==> config.mk <==
export PLATFORM = asap7
export DESIGN_NAME = dvs_event_unpacker
export DESIGN_NICKNAME = d
export VERILOG_FILES = /design/src/rtl/dvs_event_unpacker.sv
export SDC_FILE = /design/constraint.sdc
export NUM_CORES = 1
export LEC_CHECK = 0
export BUFFER_PORTS_ARGS = -buffer_cell BUFx2_ASAP7_75t_R
export CORE_ASPECT_RATIO = 1.2
export CORE_MARGIN = 1
export CORE_UTILIZATION = 50
export CORNER = WC
export DETAILED_ROUTE_END_ITERATION = 10
export GPL_ROUTABILITY_DRIVEN = 0
export HOLD_SLACK_MARGIN = 3.0
export PLACE_DENSITY = 0.81
export RECOVER_POWER = 50
export SYNTH_ARGS = -nofsm -noshare
export SYNTH_HDL_FRONTEND = slang
export SYNTH_SLANG_ARGS = --single-unit
==> constraint.sdc <==
# times in ps, capacitances in fF
create_clock -name clk -period 440 [get_ports clk]
set_input_delay 88 -clock clk [delete_from_list [all_inputs] [get_ports clk]]
set_output_delay 88 -clock clk [all_outputs]
set_load 1 [all_outputs]
==> src/rtl/dvs_event_unpacker.sv <==
// DVS event unpacker: resynchronises a byte stream on SYNC_BYTE, collects one packet,
// range-checks it and presents one event. Optional checksum byte: define UNPACK_CHECKSUM_EN.
module dvs_event_unpacker #(
    parameter int          SENSOR_RES     = 320,
    parameter logic [7:0]  SYNC_BYTE      = 8'hA5,
    parameter int          TIMEOUT_CYCLES = 1200
) (
    input  logic        clk,
    input  logic        rst,
    input  logic        byte_valid,
    input  logic [7:0]  byte_data,
    output logic        byte_ready,
    output logic        event_valid,
    input  logic        event_ready,
    output logic [8:0]  event_x,
    output logic [8:0]  event_y,
    output logic        event_polarity,
    output logic [15:0] event_ts,
    output logic [7:0]  pkt_count,
    output logic [7:0]  err_count
);

    localparam int             IW        = $clog2(TIMEOUT_CYCLES + 1);
    localparam logic [IW-1:0]  IDLE_LAST = IW'(TIMEOUT_CYCLES - 1);
    localparam logic [9:0]     RES_LIM   = 10'(SENSOR_RES);
`ifdef UNPACK_CHECKSUM_EN
    localparam logic [2:0]     LAST_IDX  = 3'd5;
`else
    localparam logic [2:0]     LAST_IDX  = 3'd4;
`endif

    typedef enum logic [1:0] {
        HUNT    = 2'd0,
        COLLECT = 2'd1,
        EMIT    = 2'd2
    } state_t;

    function automatic logic [7:0] f_sat_inc(input logic [7:0] v);
        return (v == 8'hFF) ? v : v + 8'd1;
    endfunction

`ifdef UNPACK_CHECKSUM_EN
    function automatic logic [7:0] f_xor_step(input logic [7:0] acc, input logic [7:0] b);
        return acc ^ b;
    endfunction
`endif

    state_t          r_state;
    state_t          w_state_nxt;
    logic [2:0]      r_idx;
    logic [IW-1:0]   r_idle;
    logic [7:0]      r_x_lo;
    logic [7:0]      r_y_lo;
    logic            r_x8;
    logic            r_y8;
    logic            r_pol;
    logic [7:0]      r_ts_hi;
`ifdef UNPACK_CHECKSUM_EN
    logic [7:0]      r_ts_lo;
    logic [7:0]      r_csum;
`endif
    logic            r_ev_valid;
    logic [8:0]      r_ev_x;
    logic [8:0]      r_ev_y;
    logic            r_ev_pol;
    logic [15:0]     r_ev_ts;
    logic [7:0]      r_pkt_cnt;
    logic [7:0]      r_err_cnt;

    logic            w_accept;
    logic            w_last;
    logic            w_pass;
    logic            w_timeout;
    logic            w_load;
    logic            w_err;
    logic            w_done;
    logic [8:0]      w_x;
    logic [8:0]      w_y;
    logic [7:0]      w_ts_lo;

    assign byte_ready     = ~rst & (r_state != EMIT);
    assign w_accept       = byte_valid & byte_ready;
    assign w_last         = (r_idx == LAST_IDX);
    assign w_x            = {r_x8, r_x_lo};
    assign w_y            = {r_y8, r_y_lo};
    assign w_timeout      = (r_state == COLLECT) & ~w_accept & (r_idle == IDLE_LAST);

    // In the short format the timestamp low byte is the final byte, so it arrives live.
`ifdef UNPACK_CHECKSUM_EN
    assign w_ts_lo = r_ts_lo;
    assign w_pass  = ({1'b0, w_x} < RES_LIM) & ({1'b0, w_y} < RES_LIM) & (byte_data == r_csum);
`else
    assign w_ts_lo = byte_data;
    assign w_pass  = ({1'b0, w_x} < RES_LIM) & ({1'b0, w_y} < RES_LIM);
`endif

    assign event_valid    = r_ev_valid;
    assign event_x        = r_ev_x;
    assign event_y        = r_ev_y;
    assign event_polarity = r_ev_pol;
    assign event_ts       = r_ev_ts;
    assign pkt_count      = r_pkt_cnt;
    assign err_count      = r_err_cnt;

    // State register.
    always_ff @(posedge clk) begin
        if (rst) begin
            r_state <= HUNT;
        end else begin
            r_state <= w_state_nxt;
        end
    end

    // Next-state decode plus load/error/done strobes.
    always_comb begin
        w_state_nxt = r_state;
        w_load      = 1'b0;
        w_err       = 1'b0;
        w_done      = 1'b0;
        case (r_state)
            HUNT: begin
                if (w_accept && (byte_data == SYNC_BYTE)) begin
                    w_state_nxt = COLLECT;
                end else begin
                    w_state_nxt = HUNT;
                end
            end
            COLLECT: begin
                if (w_accept && w_last) begin
                    if (w_pass) begin
                        w_state_nxt = EMIT;
                        w_load      = 1'b1;
                    end else begin
                        w_state_nxt = HUNT;
                        w_err       = 1'b1;
                    end
                end else if (w_timeout) begin
                    w_state_nxt = HUNT;
                    w_err       = 1'b1;
                end else begin
                    w_state_nxt = COLLECT;
                end
            end
            EMIT: begin
                if (event_ready) begin
                    w_state_nxt = HUNT;
                    w_done      = 1'b1;
                end else begin
                    w_state_nxt = EMIT;
                end
            end
            default: begin
                w_state_nxt = HUNT;
            end
        endcase
    end

    // Byte index and inter-byte idle counter; both only run inside a packet.
    always_ff @(posedge clk) begin
        if (rst) begin
            r_idx  <= 3'd0;
            r_idle <= '0;
        end else if (r_state != COLLECT) begin
            r_idx  <= 3'd0;
            r_idle <= '0;
        end else if (w_accept) begin
            r_idx  <= r_idx + 3'd1;
            r_idle <= '0;
        end else begin
            r_idle <= r_idle + 1'b1;
        end
    end

    // Packet field capture; reserved flag bits are simply never stored.
    always_ff @(posedge clk) begin
        if (rst) begin
            r_x_lo  <= 8'd0;
            r_y_lo  <= 8'd0;
            r_x8    <= 1'b0;
            r_y8    <= 1'b0;
            r_pol   <= 1'b0;
            r_ts_hi <= 8'd0;
`ifdef UNPACK_CHECKSUM_EN
            r_ts_lo <= 8'd0;
            r_csum  <= 8'd0;
`endif
        end else if ((r_state == COLLECT) && w_accept) begin
            case (r_idx)
                3'd0: r_x_lo <= byte_data;
                3'd1: r_y_lo <= byte_data;
                3'd2: begin
                    r_pol <= byte_data[7];
                    r_y8  <= byte_data[1];
                    r_x8  <= byte_data[0];
                end
                3'd3: r_ts_hi <= byte_data;
`ifdef UNPACK_CHECKSUM_EN
                3'd4: r_ts_lo <= byte_data;
`endif
                default: ;
            endcase
`ifdef UNPACK_CHECKSUM_EN
            r_csum <= f_xor_step(r_csum, byte_data);
        end else if (r_state == HUNT) begin
            r_csum <= 8'd0;
`endif
        end
    end

    // Event output registers, held stable for the whole EMIT state.
    always_ff @(posedge clk) begin
        if (rst) begin
            r_ev_valid <= 1'b0;
            r_ev_x     <= 9'd0;
            r_ev_y     <= 9'd0;
            r_ev_pol   <= 1'b0;
            r_ev_ts    <= 16'd0;
        end else if (w_load) begin
            r_ev_valid <= 1'b1;
            r_ev_x     <= w_x;
            r_ev_y     <= w_y;
            r_ev_pol   <= r_pol;
            r_ev_ts    <= {r_ts_hi, w_ts_lo};
        end else if (w_done) begin
            r_ev_valid <= 1'b0;
        end
    end

    // Saturating event and drop counters; one error strobe covers every drop cause.
    always_ff @(posedge clk) begin
        if (rst) begin
            r_pkt_cnt <= 8'd0;
            r_err_cnt <= 8'd0;
        end else begin
            if (w_done) begin
                r_pkt_cnt <= f_sat_inc(r_pkt_cnt);
            end
            if (w_err) begin
                r_err_cnt <= f_sat_inc(r_err_cnt);
            end
        end
    end

endmodule

==> summary.txt, run 1 <==
outcome -> finished, final reports clean
TritonRoute pass-1 iters -> 4
HPWL Detailed -> 754 um
Pint -> 0.264 mW
Final min period -> 437 ps
Max VDD drop -> 2.87 mV
Cells after Synth -> 503
Root Buffer -> BUFx4
fin. max-slew vios -> 0
Pwr Density -> 4940 nW/um2
startpoint types -> flip-flop
port buffer count -> 64
first-pass GRT wire length -> 1.72 mm
P_sw -> 0.0746 mW
Seq pwr share -> 58.9%
Core ar. -> 125 um2
RSZ-0062 raised after global routing -> yes
post-route DRC violation count -> 0
Setup TNS -> 0 ps
M4 WL post-DR -> 100 um
# nets final -> 539
Starting Density -> 51.0%
sw frac -> 22.0%
DRT antenna net count -> 0
commonest non-fill, non-tap cell in the layout -> DFFHQNx1
M3 WL -> 510 um
worst-path fanout max -> 8
fin util -> 55.1%
Die Y -> 14.4 um
clock slew at reported path FFs -> 44 ps
DR vias -> 3976
syn nets -> 515
Die X -> 12.3 um
max-cap viol count -> 0
Yosys warnings -> 1
P&R area growth vs syn -> 8.03%
DP Worst Slack -> -26.3 ps
TritonCTS Buffers -> 9
number of global-route vias before repair -> 3758
Slew HR -> 49.6%
H-Tree Depth -> 3
WP data arrival -> 512 ps
diode count -> 0
M2 Wirelength -> 417 um
Die Area -> 176 um2
total track usage -> 7.36%
part of the power in the clock network -> 38.8%
drt initial violations -> 113
synthesized area per cell -> 0.126 um2
routed wire length -> 1.05 mm
setup ws final -> 2.82 ps
Tcrit/Tclk final -> 99.4%
cell row count -> 45
largest net degree at the start of global routing -> 58
CP required -> 515 ps
share of cells above drive strength 1 -> 43.0%
HP Class -> in -> reg
most frequent cells in the layout -> DFFHQNx1 (95), BUFx2 (93), NAND2x1 (71)
Layout Skew -> 6.86 ps
CTS Buffer Depth -> 2
CTS tree -> done
Post-Layout Inst Area -> 68.7 um2
endpoints failing setup -> 0
register bit total from synthesis -> 95
synthesized area -> 63.6 um2
sequential fraction of the synthesis area -> 43.6%
Tightest Pin Transition -> 161 ps
Via-to-Cell Ratio -> 6.39
Final Hold Fails -> 0
Skew-Pair Late Insertion Delay -> 95 ps
Gate power share -> 2.3%
placed inst area -> 65.8 um2
Avg WL per Cell -> 1.68 um
Sink Count -> 95
Max Fclk -> 2.29 GHz
io pins -> 65
grt ovf -> 0
Critical Path End Type -> flip-flop
Setup Crit Path Kind -> reg -> reg
Leak -> 982 nW
Cell variety after synth -> 25
logic make-up (layout without fill, tap and decap cells):
kind of cell	Yosys count	in the layout	synth area share, %
simple gates	158	158	22.3
buf+inv	156	184	16.6
flops	95	95	43.6
compound gates	85	86	15.3
xor+xnor	9	9	2.27
power by group through the flow:
stage / clock network, mW / logic [mW] / registers [mW]
2_1_floorplan: 0 / 0.00477 / 0.209
3_3_place_gp: 0 / 0.00766 / 0.209
3_5_place_dp: 0 / 0.00775 / 0.209
4_1_cts: 0.133 / 0.00779 / 0.200
5_1_grt: 0.139 / 0.00830 / 0.200
6_report: 0.132 / 0.00781 / 0.200
cell usage after synthesis:
master / number / area, um2
AND2x2: 12 / 1.05
AND3x1: 19 / 1.66
AND3x2: 5 / 0.510
AND4x1: 3 / 0.306
AO211x2: 1 / 0.233
AO21x1: 10 / 0.875
AOI21x1: 1 / 0.117
BUFx2: 51 / 3.72
BUFx3: 27 / 2.36
BUFx6f: 10 / 1.46
DFFHQNx1: 95 / 27.7
INVx1: 66 / 2.89
INVx2: 1 / 0.0583
INVx3: 1 / 0.0729
NAND2x1: 74 / 6.47
NOR2x1: 6 / 0.525
OA211x2: 66 / 7.70
OA21x2: 3 / 0.306
OAI21x1: 4 / 0.467
OR2x2: 11 / 0.962
OR3x1: 16 / 1.40
OR4x1: 8 / 0.816
OR5x1: 4 / 0.467
XNOR2x2: 7 / 1.12
XOR2x2: 2 / 0.321
worst max-delay path, stage by stage, from the launching register on:
cell	delay [ps]
DFFHQNx1	116
INVx3	23
OR3x1	54
OR3x1	58
OR3x1	61
BUFx6f	42
NAND2x1	18
OA211x2	41
per-layer routing:
| metal | up-vias | part of all wire (%) | GRT usage [%] |
|---|---|---|---|
| M7 | - | 0 | 0 |
| M2 | 2117 | 40 | 17.0 |
| M6 | 0 | 0 | 0 |
| M3 | 195 | 49 | 14.4 |
| M5 | 0 | 1.8 | 1.88 |
| M4 | 32 | 9.6 | 2.73 |
| M1 | 1632 | - | - |
sequential cells by signal (all words and copies together), names as in the netlist, 2 cells and up:
register and cells:
err_count 8, event_ts 16, event_x 9, event_y 9
pkt_count 8, r_idle 11, r_idx 3, r_state 2
r_ts_hi 8, r_x_lo 8, r_y_lo 8
worst paths after layout:
check                             startpoint           end  slack [ps]  cells after the start
worst max-delay path              r_state[1]    r_ts_hi[1]           3                      7
worst min-delay path                     rst  pkt_count[7]          43                      3
worst max register to register    r_state[1]    r_ts_hi[1]           3                      7
worst min register to register  pkt_count[7]  pkt_count[7]          85                      1
repair_timing:
item | CTS | global route
setup endpoints to repair | 8 | 25
cloned | 1 | 1
pin swaps | 1 | 2
hold buffers | 0 | 0
setup buffers | 3 | 4
gates resized for setup | 0 | 2
metrics by stage:
step	total power [mW]	instances	hold slack, ps
after detailed placement	0.216	597	84.6
after floorplan	0.213	503	79.3
final	0.339	622	42.8
after global routing	0.347	622	39.7
after global placement	0.216	597	85.0
after CTS	0.341	617	40.3
layout make-up:
cell class	count	area, um2
fill	620	56.0
sequential	95	27.7
timing repair buffer	100	7.63
clock inverter	4	0.394
inverter	68	3.05
tap	90	2.62
multi-input combinational	253	25.6
clock buffer	12	1.68
Power figures use the tool's default switching activity.
==> inputs of run 2 (changes only) <==
--- a/config.mk
+++ b/config.mk
@@ -12,6 +12,7 @@
 export CORNER = WC
 export DETAILED_ROUTE_END_ITERATION = 10
 export GPL_ROUTABILITY_DRIVEN = 0
+export GPL_TIMING_DRIVEN = 0
 export HOLD_SLACK_MARGIN = 3.0
 export PLACE_DENSITY = 0.81
 export RECOVER_POWER = 50
==> summary.txt, run 2 (synthesis gave the netlist of run 1 again) <==
Critical Path Most Common Cell -> OR3x1
number of global-route vias before repair -> 4110 (+9.4%)
post-route DRC violation count -> 0 (unchanged)
Final Hold Fails -> 0 (unchanged)
Core ar. -> 125 um2 (unchanged)
placed inst area -> 71.6 um2 (+8.7%)
total track usage -> 8.01% (+0.64 points)
share of cells above drive strength 1 -> 51.2% (+8.2 points)
startpoint types -> flip-flop
max incr delay on CP -> 86 ps (-30 ps)
endpoints failing setup -> 0 (unchanged)
TritonRoute pass-1 iters -> 3 (-1)
max-cap viol count -> 0 (unchanged)
Slew HR -> 71.1% (+22 points)
Setup Crit Path Kind -> reg -> reg
Starting Density -> 51.0% (unchanged)
Sink Count -> 95 (unchanged)
port buffer count -> 64 (unchanged)
H-Tree Depth -> 3 (unchanged)
WP data arrival -> 515 ps (+4 ps)
io pins -> 65 (unchanged)
clock slew at reported path FFs -> 39 ps (-5 ps)
Tcrit/Tclk final -> 99.8% (+0.40 points)
Skew-Pair Late Insertion Delay -> 94 ps (about the same)
TritonCTS Buffers -> 9 (unchanged)
DRT antenna net count -> 0 (unchanged)
Max Fclk -> 2.28 GHz (-0.40%)
HP Class -> in -> reg
most frequent cells in the layout -> BUFx2 (143), DFFHQNx1 (95), NAND2x1 (69)
Final min period -> 439 ps (+1.77 ps)
commonest non-fill, non-tap cell in the layout -> BUFx2
CTS Buffer Depth -> 2 (unchanged)
Die Area -> 176 um2 (unchanged)
Post-Place Cells -> 657 (+10%)
Root Buffer -> BUFx4
CTS tree -> done
worst-path fanout max -> 8 (unchanged)
outcome -> finished, final reports clean
DR vias -> 4403 (+11%)
Post-Layout Inst Area -> 76.1 um2 (+11%)
Die Y -> 14.4 um (unchanged)
cell row count -> 45 (unchanged)
Avg WL per Cell -> 1.67 um (-0.54%)
Tightest Pin Transition -> 92.3 ps (-69.0 ps)
diode count -> 0 (unchanged)
drt initial violations -> 119 (+5.3%)
Layout Skew -> 5.86 ps (-1.01 ps)
Critical Path End Type -> flip-flop
fin cells -> 703 (+13%)
RSZ-0062 raised after global routing -> yes
# nets final -> 620 (+15%)
Die X -> 12.3 um (unchanged)
first-pass GRT wire length -> 1.84 mm (+6.8%)
CP required -> 516 ps (+2 ps)
grt ovf -> 0 (unchanged)
Via-to-Cell Ratio -> 6.26 (-2.0%)
routed wire length -> 1.18 mm (+12%)
# fillers -> 648 (+4.5%)
max FFs per register -> 16 (unchanged)
P&R area growth vs syn -> 19.8%
Pwr Density -> 4380 nW/um2 (-11%)
Max VDD drop -> 2.39 mV (-17%)
Leak -> 1240 nW (+26%)
CTS Hold Bufs -> 0 (unchanged)
HPWL Detailed -> 841 um (+12%)
Cell Chain, Critical Path -> BUFx6f > INVx4 > OR3x1 > OR3x1 > OR3x1 > BUFx6f > NAND2x1 > OA211x2 > BUFx3
largest net degree at the start of global routing -> 17 (-71%)
fin. max-slew vios -> 0 (unchanged)
slowest cell on the critical path -> DFFHQNx1
[run 2: cell count changes in the layout (fill, tap and decap cells not counted), moves of 2 or more]
cell	before	now
BUFx2	93	143
BUFx6f	4	8
BUFx3	3	27
INVx5	2	0
BUFx12f	0	3
NAND2x1	71	69
AND3x4	0	2
NAND2x2	3	5
BUFx4f	1	6
[run 2: timing repair]
action	in CTS	in global routing
pin swaps	10	19
setup buffers	23	11
hold endpoints to repair	0	0
setup endpoints to repair	70	60
gates resized for setup	6	14
gates cloned	1	3
[run 2: layout make-up]
type / count / area, um2 / share of cell area, %
plain buffers: 80 / 7.30 / 9.59
inverters: 68 / 3.06 / 4.02
well taps: 90 / 2.62 / 3.45
clock inverters: 1 / 0.0729 / 0.0957
clock buffers: 15 / 1.85 / 2.43
repair buffers: 102 / 7.64 / 10.0
flip-flops and latches: 95 / 27.7 / 36.4
multi-input cells: 252 / 25.9 / 34.0
[run 2: worst paths after layout]
kind	start	end	slack (ps)	depth (start not counted)
worst max-delay path	r_state[1]	r_x_lo[1]	1	9
worst min-delay path	rst	pkt_count[7]	21	2
worst max register to register	r_state[1]	r_x_lo[1]	1	9
worst min register to register	pkt_count[7]	pkt_count[7]	83	1
[run 2: routing by layer]
metal / GRT usage, % / vias to the layer above / wire length [um]
M1: - / 1792 / -
M2: 17.1 / 2326 / 417
M3: 16.4 / 250 / 603
M4: 2.60 / 35 / 124
M5: 2.89 / 0 / 31
M6: 0 / 0 / 0
M7: 0 / - / 0
[run 2: metrics by stage]
step	hold WS (ps)	total power, mW	setup WS, ps	utilization (%)	TNS [ps]
2_1_floorplan	79.3	0.213	-4.53	-	-56.5
5_1_grt	14.8	0.341	-12.1	61.1	-163
4_1_cts	17.2	0.334	0.124	60.1	0
6_report	21.3	0.334	1.05	61.1	0
3_5_place_dp	84.7	0.218	-60.1	57.4	-1703
3_3_place_gp	84.8	0.218	-57.0	57.4	-1462
[run 2: worst max-delay path, delay by kind of cell, from the launching register on]
kind / cells / cell delay [ps]
compound gates: 1 / 42
buf+inv: 4 / 112
simple gates: 4 / 180
flops: 1 / 86
[run 2: where the power goes]
part / internal (mW) / total, mW / switching [mW]
clock network: 0.0605 / 0.125 / 0.0641
logic: 0.00288 / 0.00926 / 0.00541
registers: 0.200 / 0.200 / 0.0000120
total: 0.263 / 0.334 / 0.0696
